`config.mk`:
```
export PLATFORM = ihp-sg13g2
export DESIGN_NAME = window_sum_mc
export DESIGN_NICKNAME = d
export VERILOG_FILES = /design/src/rtl/window_sum_pkg.sv /design/src/rtl/window_sum_lane.sv /design/src/rtl/window_sum_mc.sv
export SDC_FILE = /design/constraint.sdc
export NUM_CORES = 1
export LEC_CHECK = 0
export BUFFER_PORTS_ARGS = -buffer_cell sg13g2_buf_2
export CELL_PAD_IN_SITES_DETAIL_PLACEMENT = 0
export CELL_PAD_IN_SITES_GLOBAL_PLACEMENT = 2
export CORE_MARGIN = 20
export CORE_UTILIZATION = 35
export CTS_CLUSTER_DIAMETER = 100
export DETAILED_ROUTE_END_ITERATION = 16
export PLACE_DENSITY = 0.81
export SYNTH_ARGS = -nofsm -noshare
export SYNTH_HDL_FRONTEND = slang
export SYNTH_SLANG_ARGS = --single-unit
```
`constraint.sdc`:
```
create_clock -name clk -period 3.88 [get_ports clk]
set_input_delay 0.776 -clock clk [delete_from_list [all_inputs] [get_ports clk]]
set_output_delay 0.776 -clock clk [all_outputs]
set_load 0.02 [all_outputs]
```
`src/rtl/window_sum_pkg.sv`:
```
// Shared types and helpers for the multi-channel window rectangle-sum block.
//
// Contents:
//   fsm_state_e  - row phase of the window (first row / middle rows / last row)
//   corner_op_e  - what a lane does with the current sample (nothing, add, subtract)
//   fsm_dbg_t    - snapshot of the control path, exposed for bound checkers
//   cnt_width()  - counter width for a count range 0..n-1, at least 1 bit
package window_sum_pkg;

    typedef enum logic [1:0] {
        S_FIRST = 2'd0,
        S_MID   = 2'd1,
        S_LAST  = 2'd2
    } fsm_state_e;

    typedef enum logic [1:0] {
        OP_NONE = 2'd0,
        OP_ADD  = 2'd1,
        OP_SUB  = 2'd2
    } corner_op_e;

    typedef struct packed {
        fsm_state_e state;
        logic       accept;
        logic       final_beat;
        corner_op_e op;
    } fsm_dbg_t;

    function automatic int cnt_width(input int n);
        return (n > 2) ? $clog2(n) : 1;
    endfunction

endpackage

```
`src/rtl/window_sum_lane.sv`:
```
// One channel of the window rectangle sum.
//
// The lane keeps a running accumulator of the corner terms seen so far in the
// current window and an output register that holds the finished sum.
//
// Ports:
//   clk, rst  - clock, synchronous active-high reset
//   en        - an input beat is accepted this cycle
//   op        - corner operation for this beat (none / add / subtract)
//   clr       - discard the accumulator after this beat (no output update)
//   last      - final beat: accumulator + this term goes to sum, accumulator clears
//   sample    - unsigned integral-image sample for this channel
//   sum       - registered window sum, two's complement, W_DATA+2 bits
module window_sum_lane
    import window_sum_pkg::*;
#(
    parameter int W_DATA = 26
) (
    input  logic              clk,
    input  logic              rst,
    input  logic              en,
    input  corner_op_e        op,
    input  logic              clr,
    input  logic              last,
    input  logic [W_DATA-1:0] sample,
    output logic [W_DATA+1:0] sum
);

    localparam int DW = W_DATA + 2;

    logic [DW-1:0] acc_q, acc_d;
    logic [DW-1:0] sum_q, sum_d;
    logic [DW-1:0] ext;
    logic [DW-1:0] term;

    always_comb begin
        // Samples are non-negative integral-image values, so zero-extend.
        ext = {2'b00, sample};
        case (op)
            OP_ADD:  term = ext;
            OP_SUB:  term = -ext;
            default: term = '0;
        endcase

        acc_d = acc_q;
        sum_d = sum_q;
        if (en) begin
            if (clr) begin
                acc_d = '0;
            end else if (last) begin
                sum_d = acc_q + term;
                acc_d = '0;
            end else begin
                acc_d = acc_q + term;
            end
        end
    end

    always_ff @(posedge clk) begin
        if (rst) begin
            acc_q <= '0;
            sum_q <= '0;
        end else begin
            acc_q <= acc_d;
            sum_q <= sum_d;
        end
    end

    assign sum = sum_q;

endmodule

```
`src/rtl/window_sum_mc.sv`:
```
// Multi-channel window rectangle sum: D - B - C + A per channel, where A, B, C, D
// are the top-left, top-right, bottom-left and bottom-right samples of a
// WIN_H x WIN_W window streamed row-major. All channels share one handshake.
//
// Optional build macro: WINDOW_SUM_PROTO_CHECK_EN
//   When defined, din_eot is compared against the counter position on every
//   accepted beat; a mismatch sets the sticky err flag, drops the current
//   window and resynchronises the counters to the eot markers.
//   When undefined, din_eot is ignored and err is tied low.
//
// Ports:
//   clk, rst    - clock, synchronous active-high reset
//   din_valid   - input beat valid
//   din_ready   - input beat accepted when din_valid & din_ready
//   din_data    - N_CH samples, channel c at [c*W_DATA +: W_DATA]
//   din_eot     - [0] last beat of row, [1] last beat of window
//   dout_valid  - window sums valid, held with dout_data until dout_ready
//   dout_ready  - downstream accepts
//   dout_data   - N_CH sums, channel c at [c*(W_DATA+2) +: W_DATA+2]
//   err         - sticky protocol error
//
// Handshake: a beat transfers on any clock edge where valid and ready are both
// high. The producer holds data stable while valid is high and ready is low.
// din_ready = !dout_valid | dout_ready, so a new window's first beat can enter
// in the same cycle the previous result is consumed.
module window_sum_mc
    import window_sum_pkg::*;
#(
    parameter int W_DATA = 26,
    parameter int N_CH   = 2,
    parameter int WIN_H  = 24,
    parameter int WIN_W  = 24
) (
    input  logic                       clk,
    input  logic                       rst,
    input  logic                       din_valid,
    output logic                       din_ready,
    input  logic [N_CH*W_DATA-1:0]     din_data,
    input  logic [1:0]                 din_eot,
    output logic                       dout_valid,
    input  logic                       dout_ready,
    output logic [N_CH*(W_DATA+2)-1:0] dout_data,
    output logic                       err
);

    localparam int DW = W_DATA + 2;
    localparam int CW = cnt_width(WIN_W);
    localparam int RW = cnt_width(WIN_H);
    localparam logic [CW-1:0] COL_LAST    = CW'(WIN_W - 1);
    localparam logic [RW-1:0] ROW_LAST    = RW'(WIN_H - 1);
    localparam logic [RW-1:0] ROW_PRELAST = RW'(WIN_H - 2);

    fsm_state_e      state_q, state_d;
    logic [CW-1:0]   col_q, col_d;
    logic [RW-1:0]   row_q, row_d;
    logic            dout_valid_q, dout_valid_d;

    logic            accept;
    logic            col_first;
    logic            col_last;
    logic            row_last;
    logic            final_beat;
    corner_op_e      op;
    logic            lane_clr;
    logic            lane_last;
    logic            proto_err;

`ifdef WINDOW_SUM_PROTO_CHECK_EN
    logic            err_q, err_d;
    // Set after a mismatch that leaves the counters mid-window; the rest of
    // that window is consumed without producing a result.
    logic            drop_q, drop_d;
    logic [1:0]      exp_eot;
`endif

    // ---------------- output / decode logic ----------------
    always_comb begin
        din_ready  = !rst && (!dout_valid_q || dout_ready);
        accept     = din_valid && din_ready;
        col_first  = (col_q == '0);
        col_last   = (col_q == COL_LAST);
        row_last   = (row_q == ROW_LAST);
        final_beat = (state_q == S_LAST) && col_last;

        op = OP_NONE;
        case (state_q)
            S_FIRST: begin
                if (col_first)     op = OP_ADD;
                else if (col_last) op = OP_SUB;
            end
            S_LAST: begin
                if (col_first)     op = OP_SUB;
                else if (col_last) op = OP_ADD;
            end
            default: op = OP_NONE;
        endcase

`ifdef WINDOW_SUM_PROTO_CHECK_EN
        exp_eot   = {col_last && row_last, col_last};
        proto_err = accept && (din_eot != exp_eot);
        lane_clr  = proto_err || (final_beat && drop_q);
        lane_last = final_beat && !proto_err && !drop_q;
`else
        proto_err = 1'b0;
        lane_clr  = 1'b0;
        lane_last = final_beat;
`endif
    end

    // ---------------- next-state logic ----------------
    always_comb begin
        col_d        = col_q;
        row_d        = row_q;
        state_d      = state_q;
        dout_valid_d = dout_valid_q;

        if (dout_ready)            dout_valid_d = 1'b0;
        if (accept && lane_last)   dout_valid_d = 1'b1;

        if (accept) begin
            if (col_last) begin
                col_d = '0;
                row_d = row_last ? '0 : row_q + 1'b1;
            end else begin
                col_d = col_q + 1'b1;
            end

            case (state_q)
                S_FIRST: if (col_last) state_d = (WIN_H == 2) ? S_LAST : S_MID;
                S_MID:   if (col_last && row_q == ROW_PRELAST) state_d = S_LAST;
                S_LAST:  if (col_last) state_d = S_FIRST;
                default: state_d = S_FIRST;
            endcase
        end

`ifdef WINDOW_SUM_PROTO_CHECK_EN
        err_d  = err_q || proto_err;
        drop_d = drop_q;
        if (accept) begin
            if (proto_err) begin
                // Follow the markers: window end restarts, row end skips to
                // the next row, otherwise keep counting.
                if (din_eot[1]) begin
                    col_d = '0;
                    row_d = '0;
                end else if (din_eot[0]) begin
                    col_d = '0;
                    row_d = row_last ? '0 : row_q + 1'b1;
                end
                state_d = (row_d == '0)      ? S_FIRST :
                          (row_d == ROW_LAST) ? S_LAST  : S_MID;
                drop_d  = !((col_d == '0) && (row_d == '0));
            end else if (final_beat) begin
                drop_d = 1'b0;
            end
        end
`endif
    end

    // ---------------- state registers ----------------
    always_ff @(posedge clk) begin
        if (rst) begin
            state_q      <= S_FIRST;
            col_q        <= '0;
            row_q        <= '0;
            dout_valid_q <= 1'b0;
        end else begin
            state_q      <= state_d;
            col_q        <= col_d;
            row_q        <= row_d;
            dout_valid_q <= dout_valid_d;
        end
    end

`ifdef WINDOW_SUM_PROTO_CHECK_EN
    always_ff @(posedge clk) begin
        if (rst) begin
            err_q  <= 1'b0;
            drop_q <= 1'b0;
        end else begin
            err_q  <= err_d;
            drop_q <= drop_d;
        end
    end

    assign err = err_q;
`else
    logic unused_eot;
    assign unused_eot = ^din_eot;
    assign err        = 1'b0;
`endif

    assign dout_valid = dout_valid_q;

    // Observation point for bound checkers; not consumed by the datapath.
    fsm_dbg_t dbg_unused;
    assign dbg_unused = '{state: state_q, accept: accept, final_beat: final_beat, op: op};

    // ---------------- per-channel lanes ----------------
    for (genvar g = 0; g < N_CH; g++) begin : g_lane
        window_sum_lane #(
            .W_DATA (W_DATA)
        ) u_lane (
            .clk    (clk),
            .rst    (rst),
            .en     (accept),
            .op     (op),
            .clr    (lane_clr),
            .last   (lane_last),
            .sample (din_data[g*W_DATA +: W_DATA]),
            .sum    (dout_data[g*DW +: DW])
        );
    end

endmodule

```
==> reports/summary.txt, run 1 <==
Die ar.: 76600 um^2
CP Launch Type: input pin
Row Count: 61
Max-fanout violation count: 1
Post-detailed-route via-to-cell ratio: 5.76
CTS tree: built
Reg-to-reg slack, setup: 0.26 ns
Root buf cell: buf_8
# DRC: 0
Avg WL per Cell: 24.2 um
Max Freq: 273 MHz
Worst vdd ir: 10.6 mV
Synth Instances: 1514
Fin crit share: 94.5%
HP Class: reg2reg
Cts bufs inserted: 49
Post-route non-filler standard cell count: 1932
Average instance area after synthesis: 13.0 um^2
Worst-margin pin slew: 0.540 ns
XOR/XNOR Fraction of Synth Area: 7.84%
Clk sinks: 125
Antenna Nets Post-Route: 0
Place WS: -0.144 ns
DP HPWL: 37800 um
Largest net degree at the start of global routing: 17
FF+latch count, synth: 125
Setup TNS Final: 0 ns
Top-Level Pins: 117
Data arrival, critical path: 3.90 ns
Min Clock Period, post-route: 3.67 ns
LEAKAGE: 2010 nW
Crit. End Element: register
Complex-gate fraction of the synthesized area: 19.9%
Failing checks: max-fanout violations
Crit path max fanout: 7
Synthesis Warnings: 1
Die width: 277 um
Vias in the first global route: 11200
Synthesized-area fraction occupied by and/or/nand/nor cells: 30.9%
Area delta synth->final: 21.1%
Core area: 54600 um^2
Drt first pass iters: 4
Fill count: 3534
Hold Fails Final Rpt: 0
Hold Startpoint: g_lane[1].u_lane.sum[14]
Fin area: 23800 um^2
Largest family of logic cells by synthesized area: simple AND/OR/NAND/NOR gates
Reg clk slew, reported paths: 0.02 ns
Placer congestion estimate: 0.510
Status: complete, but fails checks
Clock latency on the worst-skew pair: 0.37 ns
Initial DRC Count: 521
Antenna violations before repair: 0
PD cells: 174 nW/um^2
WHS Path Cells: 2
Antenna cells: 0
Initial Util: 36.0%
Post-CTS Hold Buffers: 0
DIE HEIGHT: 277 um
First-pass GRT wire length: 73000 um
Netlist cell types: 41
R2R cell count: 22
Max H-tree Level: 5
Total GRT Usage: 7.96%
Min-Delay Endpoint: g_lane[1].u_lane.sum[14]
Well-Tap Cells: 0
Seq/Total Area, Yosys: 31.2%
Pwr Total: 4.14 mW
Setup violations, final: 0
CTS max path bufs: 3
Max-cap viol count: 0
IO buf count: 113
Proportion of layout cells with a drive suffix above 1: 11.2%
Routed wire length: 46900 um
Mapped cell area: 19600 um^2
Placed Cells: 1874
Final worst setup slack: 0.212 ns
Clock skew: 0.00550 ns
Post-Place Cell Area: 22200 um^2
Mux contribution to synthesized area: 1.53%
Total gr overflow: 0
Dominant synthesized flop cell: dfrbpq_1
Required @ worst endpoint: 4.12 ns
Final Max Slew Viols: 0
Reg-to-Reg End: g_lane[0].u_lane.acc_q[27]
Setup CP Type: in2reg
Final Net Count: 1989
Vias: 11100
Worst r2r src: col_q[4]
Rel. slew slack: 78.4%
[power breakdown]
group | total [mW] | switching (mW) | internal, mW
Sequential | 1.82 | 0.0292 | 1.79
Combinational | 0.561 | 0.336 | 0.225
Clock | 1.76 | 0.536 | 1.22
Total | 4.14 | 0.901 | 3.24
[routing by layer]
metal   wire length, um  global-route usage, %
Metal5               46                      0
Metal4              791                 0.0448
Metal3            20900                   13.1
Metal2            25200                   19.3
[Yosys cell counts, types with 28 or more instances]
master / count / area (um^2)
nor2_1: 210 / 1520
nand2_1: 138 / 1000
dfrbpq_1: 125 / 6120
o21ai_1: 125 / 1130
a21oi_1: 106 / 962
buf_1: 103 / 748
nor3_1: 92 / 835
xnor2_1: 70 / 1020
a21o_1: 56 / 711
inv_1: 56 / 305
a22oi_1: 53 / 575
nand3_1: 37 / 336
xor2_1: 36 / 523
a221oi_1: 32 / 464
and2_1: 28 / 254
nand4_1: 28 / 305
[worst max-delay path: stages]
cell,delay (ns)
buf_2,0.06
or4_1,0.20
buf_4,0.10
nor4_1,0.24
a221oi_1,0.13
a221oi_1,0.19
nand2b_1,0.13
a21oi_1,0.20
a21oi_1,0.11
o21ai_1,0.11
o21ai_1,0.11
a221oi_1,0.25
nor3_2,0.10
a221oi_1,0.23
nor3_2,0.09
nand2b_2,0.12
a221oi_1,0.23
o21ai_1,0.11
o21ai_1,0.16
mux2_1,0.20
a21oi_2,0.06
[stage by stage]
step / util, % / hold slack, ns
2_1_floorplan: - / 0.297
3_3_place_gp: 40.7 / 0.283
3_5_place_dp: 40.7 / 0.285
4_1_cts: 43.5 / 0.292
5_1_grt: 43.6 / 0.307
6_report: 43.6 / 0.289
[cells in the final DEF (no fill, tap or decap), types with 2 or more instances in the layout]
master,n
buf_8,33
mux2_2,2
buf_4,3
nor4_1,14
or4_1,11
nor3_1,92
dfrbpq_1,125
nand3b_1,5
mux4_1,3
inv_1,59
xnor2_1,70
nand3_1,37
nand2b_1,24
nor2_1,210
a221oi_1,32
and4_1,4
a21oi_2,4
tiehi,125
or2_1,25
nand2b_2,3
nand4_1,28
a21oi_1,106
buf_1,251
and3_1,15
nor2_2,2
nand2_1,138
a22oi_1,53
and2_1,28
or3_1,15
buf_2,135
a21o_1,56
o21ai_1,125
buf_16,16
mux2_1,8
xor2_1,36
nor2b_1,19
nor3_2,5
nand2_2,4
nor4_2,8
[worst max-delay path by stage]
stage,startpoint,end,slack (ns)
floorplan,din_data[1],g_lane[0].u_lane.acc_q[27],0.04
global placement,din_data[0],g_lane[0].u_lane.acc_q[27],-0.06
detailed placement,din_data[0],g_lane[0].u_lane.acc_q[27],-0.14
CTS,col_q[0],g_lane[0].u_lane.acc_q[27],0.15
global route,din_data[0],g_lane[0].u_lane.acc_q[26],-0.007
finish,din_data[0],g_lane[0].u_lane.acc_q[27],0.21
[flip-flops by register name, indices dropped and copies added, names as in the netlist]
name                 cells
row_q                    5
g_lane.u_lane.acc_q     56
dout_valid               1
state_q                  2
g_lane.u_lane.sum       56
col_q                    5
[area by class of cell]
class	count	area, um^2	area share (%)
Clock buffer	49	1500	6.33
Timing Repair Buffer	389	3090	13.0
Tie cell	126	914	3.85
Clock inverter	3	16.3	0.0687
Inverter	57	312	1.31
Sequential cell	125	6120	25.8
Multi-Input combinational cell	1183	11800	49.7
[repair_timing]
action                     CTS  global route
gates resized for setup      0             3
setup buffers                0             6
setup endpoints to repair    0            12
[kinds of logic after synthesis]
| kind of cell | Yosys count |
|---|---|
| XOR/XNOR | 106 |
| other | 2 |
| multiplexers | 13 |
| flip-flops | 125 |
| buffers and inverters | 204 |
| AO/OA/AOI/OAI | 376 |
| AND/OR/NAND/NOR | 688 |
No activity file was read; power rests on OpenSTA's default activity.
==> run 2, diff against run 1 <==
Settings changed: CELL_PAD_IN_SITES_DETAIL_PLACEMENT 0 to default, CELL_PAD_IN_SITES_GLOBAL_PLACEMENT 2 to default, CORE_UTILIZATION 35 to 56.
==> run 2 against run 1 <==
Against the previous run: routed wire length down 7.4%; critical path depth up 1; critical path type unchanged; largest power group unchanged; highest routed layer unchanged; count of clock-buffer cells in the layout unchanged; critical endpoint unchanged; first-iteration DRC count up 41%; die area down 33%; combinational power down 2%; the flow still finishes with violations (max-fanout violations).
==> reports/summary.txt, run 2 (synthesis results as in run 1) <==
Hold Fails Final Rpt: 0 (unchanged)
Rel. slew slack: 81.8% (+3.4 points)
DRT Metal2 WL: 22700 um (-9.8%)
Data arrival, critical path: 4.02 ns (+0.12 ns)
# DRC: 0 (unchanged)
Clk sinks: 125 (unchanged)
Fin area: 23300 um^2 (-1.8%)
Placer congestion estimate: 0.516 (+1.4%)
Proportion of layout cells with a drive suffix above 1: 11.1% (-0.13 points)
Fin crit share: 97.3% (+2.7 points)
Placed Cells: 1800 (-3.9%)
Largest net degree at the start of global routing: 17 (unchanged)
Drt first pass iters: 5 (+1)
Crit-path cells: buf_2 -> or4_1 -> buf_4 -> or4_1 -> or2_1 -> xor2_1 -> a22oi_1 -> buf_2 -> buf_1 -> o21ai_1 -> nor2_1 -> a221oi_1 -> a221oi_1 -> nor3_2 -> a221oi_1 -> nor3_2 -> nand2b_2 -> a221oi_1 -> o21ai_1 -> o21ai_1 -> mux2_1 -> a21oi_2
Setup CP Type: in2reg
Metal3 routed WL: 18100 um (-13%)
Crit path max fanout: 5 (-2)
Antenna violations before repair: 0 (unchanged)
Pwr Total: 4.11 mW (-0.74%)
HP Class: reg2reg
Well-Tap Cells: 0 (unchanged)
Final Max Slew Viols: 0 (unchanged)
Max-fanout violation count: 1 (unchanged)
Failing checks: max-fanout violations
Min-Delay Endpoint: g_lane[0].u_lane.sum[26]
Post-detailed-route via-to-cell ratio: 6.14 (+6.7%)
Area delta synth->final: 18.9%
CTS max path bufs: 3 (unchanged)
R2R cell count: 22 (unchanged)
Worst r2r src: col_q[4]
DP HPWL: 33800 um (-10%)
Root buf cell: buf_8
Most frequent cells in the layout: nor2_1 (209), buf_1 (204), nand2_1 (138)
Vias: 11500 (+3.4%)
Crit. End Element: register
Max Freq: 265 MHz (-2.8%)
Max-cap viol count: 0 (unchanged)
WHS Path Cells: 2 (unchanged)
Register area: 6120 um^2 (unchanged)
Reg-to-reg slack, setup: 0.15 ns (-0.11 ns)
DIE HEIGHT: 227 um (-18%)
Total GRT Usage: 11.1% (+3.1 points)
PD cells: 176 nW/um^2 (+1.1%)
Required @ worst endpoint: 4.12 ns (about the same)
Final Net Count: 1930 (-3.0%)
Initial Util: 57.9% (+22 points)
Min Clock Period, post-route: 3.77 ns (+0.105 ns)
IO buf count: 113 (unchanged)
Core area: 33900 um^2 (-38%)
Avg WL per Cell: 23.2 um (-4.5%)
Reg-to-Reg End: g_lane[0].u_lane.acc_q[27]
Hold Startpoint: g_lane[0].u_lane.sum[26]
Setup violations, final: 0 (unchanged)
Most common cell after layout, fill and taps aside: nor2_1
Multi-input logic area: 11800 um^2 (+0.17%)
First-pass GRT wire length: 69200 um (-5.2%)
Worst-margin pin slew: 0.455 ns (-0.0850 ns)
Post-route non-filler standard cell count: 1873 (-3.1%)
Max H-tree Level: 5 (unchanged)
Cts bufs inserted: 49 (unchanged)
Row Count: 48 (-21%)
LEAKAGE: 782 nW (-61%)
Reg clk slew, reported paths: 0.03 ns (about the same)
Routed wire length: 43400 um (-7.4%)
CP Launch Type: input pin
Clock latency on the worst-skew pair: 0.37 ns (about the same)
Antenna Nets Post-Route: 0 (unchanged)
DR WL Metal4: 2530 um (+220%)
Top-Level Pins: 117 (unchanged)
Status: complete, but fails checks
Critical-path top delay cell: or4_1
Die ar.: 51600 um^2 (-33%)
Most used cell along the critical path: a221oi_1
Critical Path Max Stage Delay: 0.29 ns (+0.04 ns)
Initial DRC Count: 737 (+41%)
Worst vdd ir: 5.62 mV (-47%)
Post-Place Cell Area: 21600 um^2 (-2.6%)
CTS tree: built
Total gr overflow: 0 (unchanged)
Die width: 227 um (-18%)
Worst hold margin: 0.289 ns (-0.000116 ns)
Vias in the first global route: 11000 (-2.4%)
Clock skew: 0.0106 ns (+0.00512 ns)
Antenna cells: 0 (unchanged)
Fill count: 1734 (-51%)
-- run 2: how the worst max path moves through the flow --
stage	endpoint	slack, ns	start	depth (start not counted)
after floorplan	g_lane[0].u_lane.acc_q[27]	0.04	din_data[1]	23
after global placement	g_lane[0].u_lane.acc_q[27]	-0.03	din_data[0]	22
after detailed placement	g_lane[0].u_lane.acc_q[27]	-0.18	din_data[0]	22
after CTS	g_lane[0].u_lane.acc_q[27]	0.17	col_q[0]	22
after global routing	g_lane[0].u_lane.sum[26]	-0.05	din_data[0]	25
final	g_lane[0].u_lane.acc_q[27]	0.11	din_data[1]	22
-- run 2: final cells by class --
cell class	count	area share, %
clock buffer	49	6.44
clock inverter	3	0.0700
inverter	57	1.34
multi-input combinational	1183	50.7
sequential	125	26.2
tie	126	3.92
timing repair buffer	330	11.3
-- run 2: report_power, final --
part / total, mW / switching [mW] / internal (mW)
clock: 1.74 / 0.522 / 1.22
combinational: 0.547 / 0.332 / 0.214
sequential: 1.82 / 0.0289 / 1.79
total: 4.11 / 0.883 / 3.23
-- run 2: per-stage QoR --
stage / worst slack [ns] / utilization [%] / TNS [ns]
6_report: 0.107 / 68.9 / 0
5_1_grt: -0.0535 / 68.9 / -0.190
4_1_cts: 0.170 / 68.3 / 0
3_5_place_dp: -0.181 / 63.9 / -0.860
3_3_place_gp: -0.0314 / 63.9 / -0.0356
2_1_floorplan: 0.0395 / - / 0
-- run 2: metal layers --
layer   track usage, %  share of wire [%]
Metal2            28.9                 52
Metal3            16.5                 42
Metal4           0.359                5.8
Metal5               0               0.11
-- run 2: worst max-delay path, delay by kind of cell --
family                 cells  cell delay (ns)
AO/OA/AOI/OAI              9             1.40
XOR/XNOR                   1             0.11
buffers and inverters      4             0.39
multiplexers               1             0.21
AND/OR/NAND/NOR            7             1.13
-- run 2: what timing repair did --
| action | CTS | global route |
|---|---|---|
| endpoints found under the setup margin | 0 | 10 |
| resized for setup | 0 | 4 |
| setup buffers | 0 | 21 |
| hold buffers | 0 | 0 |
==> run 3, diff against run 2 <==
Settings changed: PLACE_DENSITY 0.81 to 0.84.
==> run 3 against run 2 <==
Against the previous run: the run still ends with max-fanout violations unresolved; first-iteration DRC count is 13% higher; clock power hardly changed; register-to-register slack better by 0.02 ns; critical path type unchanged; highest routed layer unchanged; via count is 2.6% higher; global-route usage is 0.090 points higher; final cell count is 0.37% higher; worst setup slack better by 0.051 ns; combinational power is 2% higher.
==> reports/summary.txt, run 3 (synthesis results as in run 1) <==
Metal3 routed WL: 17700 um (-1.9%)
Antenna violations before repair: 0 (unchanged)
Gate power share: 13.5% (+0.2 points)
Setup violations, final: 0 (unchanged)
Placer congestion estimate: 0.516 (-0.15%)
Max Freq: 269 MHz (+1.4%)
# DRC: 0 (unchanged)
Initial Util: 57.9% (unchanged)
Antenna Nets Post-Route: 0 (unchanged)
Reg-to-Reg End: g_lane[0].u_lane.acc_q[25]
CP Launch Point: din_data[0]
Post-CTS Hold Buffers: 0 (unchanged)
Placed Cells: 1805 (+0.28%)
Antenna cells: 0 (unchanged)
Data arrival, critical path: 3.97 ns (-0.05 ns)
Routed wire length: 44300 um (+2.1%)
Delay-heaviest family, CP: simple AND/OR/NAND/NOR gates
Critical-path top delay cell: or4_1
First-pass GRT wire length: 69700 um (+0.75%)
Fin crit share: 95.9% (-1.3 points)
Largest net degree at the start of global routing: 17 (unchanged)
Status: complete, but fails checks
Hold Fails Final Rpt: 0 (unchanged)
Max-cap viol count: 0 (unchanged)
Net Switching: 883 uW (about the same)
Min-Delay Endpoint: g_lane[0].u_lane.sum[5]
R2R cell count: 25 (+14%)
Most frequent cells in the layout: nor2_1 (209), buf_1 (207), nand2_1 (137)
Clock network fraction of total power: 42.2% (-0.3 points)
Vias: 11800 (+2.6%)
Avg WL per Cell: 23.6 um (+1.8%)
Total gr overflow: 0 (unchanged)
Max-fanout violation count: 1 (unchanged)
Crit. End Element: register
Root buf cell: buf_8
Core area: 33900 um^2 (unchanged)
Well-Tap Cells: 0 (unchanged)
Final Net Count: 1937 (+0.36%)
Sw Share: 21.5% (about the same)
CP Launch Type: input pin
Rel. slew slack: 87.3% (+5.4 points)
Reg clk slew, reported paths: 0.03 ns (about the same)
Most common cell after layout, fill and taps aside: nor2_1
Clk sinks: 125 (unchanged)
HP Class: reg2reg
CTS max path bufs: 3 (unchanged)
Proportion of layout cells with a drive suffix above 1: 11.5% (+0.38 points)
Die width: 227 um (unchanged)
Setup CP Type: in2reg
DR WL Metal4: 3420 um (+35%)
Row Count: 48 (unchanged)
DRT Metal2 WL: 23100 um (+1.7%)
Vias in the first global route: 11000 (+0.14%)
CTS tree: built
Top-Level Pins: 117 (unchanged)
DIE HEIGHT: 227 um (unchanged)
LEAKAGE: 772 nW (-1.3%)
Required @ worst endpoint: 4.12 ns (about the same)
Cell Int Power: 3.23 mW (about the same)
Cts bufs inserted: 49 (unchanged)
Fill count: 1731 (-0.17%)
Post-route non-filler standard cell count: 1880 (+0.37%)
DP HPWL: 34300 um (+1.2%)
Die ar.: 51600 um^2 (unchanged)
Clock latency on the worst-skew pair: 0.37 ns (about the same)
Failing checks: max-fanout violations
Total GRT Usage: 11.2% (+0.090 points)
Clock skew: 0.00662 ns (-0.00400 ns)
IO buf count: 113 (unchanged)
Worst-margin pin slew: 0.319 ns (-0.136 ns)
Setup TNS Final: 0 ns (unchanged)
Crit path max fanout: 8 (+3)
PD cells: 176 nW/um^2 (-0.29%)
Worst r2r src: col_q[1]
Max H-tree Level: 5 (unchanged)
Initial DRC Count: 833 (+13%)
Critical Path Max Stage Delay: 0.27 ns (-0.02 ns)
Drt first pass iters: 5 (unchanged)
Reg-to-reg slack, setup: 0.17 ns (+0.02 ns)
Post-detailed-route via-to-cell ratio: 6.28 (+2.3%)
Min Clock Period, post-route: 3.72 ns (-0.0506 ns)
Final Max Slew Viols: 0 (unchanged)
Critical path buffers and inverters: 7 (+3)
Worst vdd ir: 3.94 mV (-30%)
Area delta synth->final: 19.3%
Seq pwr share: 44.2% (about the same)
WHS Path Cells: 2 (unchanged)
Hold Startpoint: g_lane[0].u_lane.sum[5]
-- run 3: changes by cell type in the layout (fill, tap and decap cells not counted), sizes merged --
cell | previous run | this run
buf | 379 | 386
-- run 3: metal layers --
layer / vias to the layer above / share of wire [%] / track usage (%)
Metal2: 5270 / 52 / 29.9
Metal5: - / 0.10 / 0
Metal3: 595 / 40 / 15.9
Metal4: 6 / 7.7 / 0.495
Metal1: 5940 / - / -
-- run 3: worst max path at each step --
stage,endpoint,cells past startpoint
after floorplan,g_lane[0].u_lane.acc_q[27],23
after detailed placement,g_lane[0].u_lane.acc_q[27],22
final,g_lane[0].u_lane.acc_q[25],26
after global routing,g_lane[0].u_lane.acc_q[25],24
after CTS,g_lane[0].u_lane.sum[25],23
after global placement,g_lane[1].u_lane.sum[22],24
-- run 3: worst register-to-register path: cells and delay by family (launching register included) --
kind / cells / stage delay, ns
compound gates: 12 / 1.55
buf+inv: 6 / 0.78
flops: 1 / 0.25
simple gates: 6 / 0.83
xor+xnor: 1 / 0.17
-- run 3: repair_timing --
action	CTS	global route
setup buffers	0	23
resized for setup	0	13
setup endpoints to repair	0	15
-- run 3: layout make-up --
cell class	instances	area (um^2)	area share, %
Clock buffer	49	1500	6.42
Tie cell	126	914	3.90
Timing Repair Buffer	337	2700	11.5
Inverter	57	312	1.33
Clock inverter	3	16.3	0.0697
Multi-Input combinational cell	1183	11800	50.6
Sequential cell	125	6130	26.2
-- run 3: power by group through the flow --
stage / logic (mW) / registers [mW] / clock network, mW
after floorplan: 0.416 / 1.81 / 0
after global placement: 0.506 / 1.83 / 0
after detailed placement: 0.527 / 1.83 / 0
after CTS: 0.534 / 1.82 / 1.75
after global routing: 0.614 / 1.82 / 1.82
final: 0.557 / 1.82 / 1.74
-- run 3: metrics by stage --
step / power (mW) / hold WS [ns] / util [%] / cell area (um^2) / setup WS [ns]
finish: 4.11 / 0.291 / 69.1 / 23400 / 0.157
global route: 4.25 / 0.314 / 69.1 / 23400 / -0.0689
CTS: 4.10 / 0.294 / 68.4 / 23200 / 0.0971
detailed placement: 2.36 / 0.287 / 63.9 / 21700 / -0.147
global placement: 2.34 / 0.282 / 63.9 / 21700 / -0.0143
floorplan: 2.23 / 0.297 / - / 20500 / 0.0395
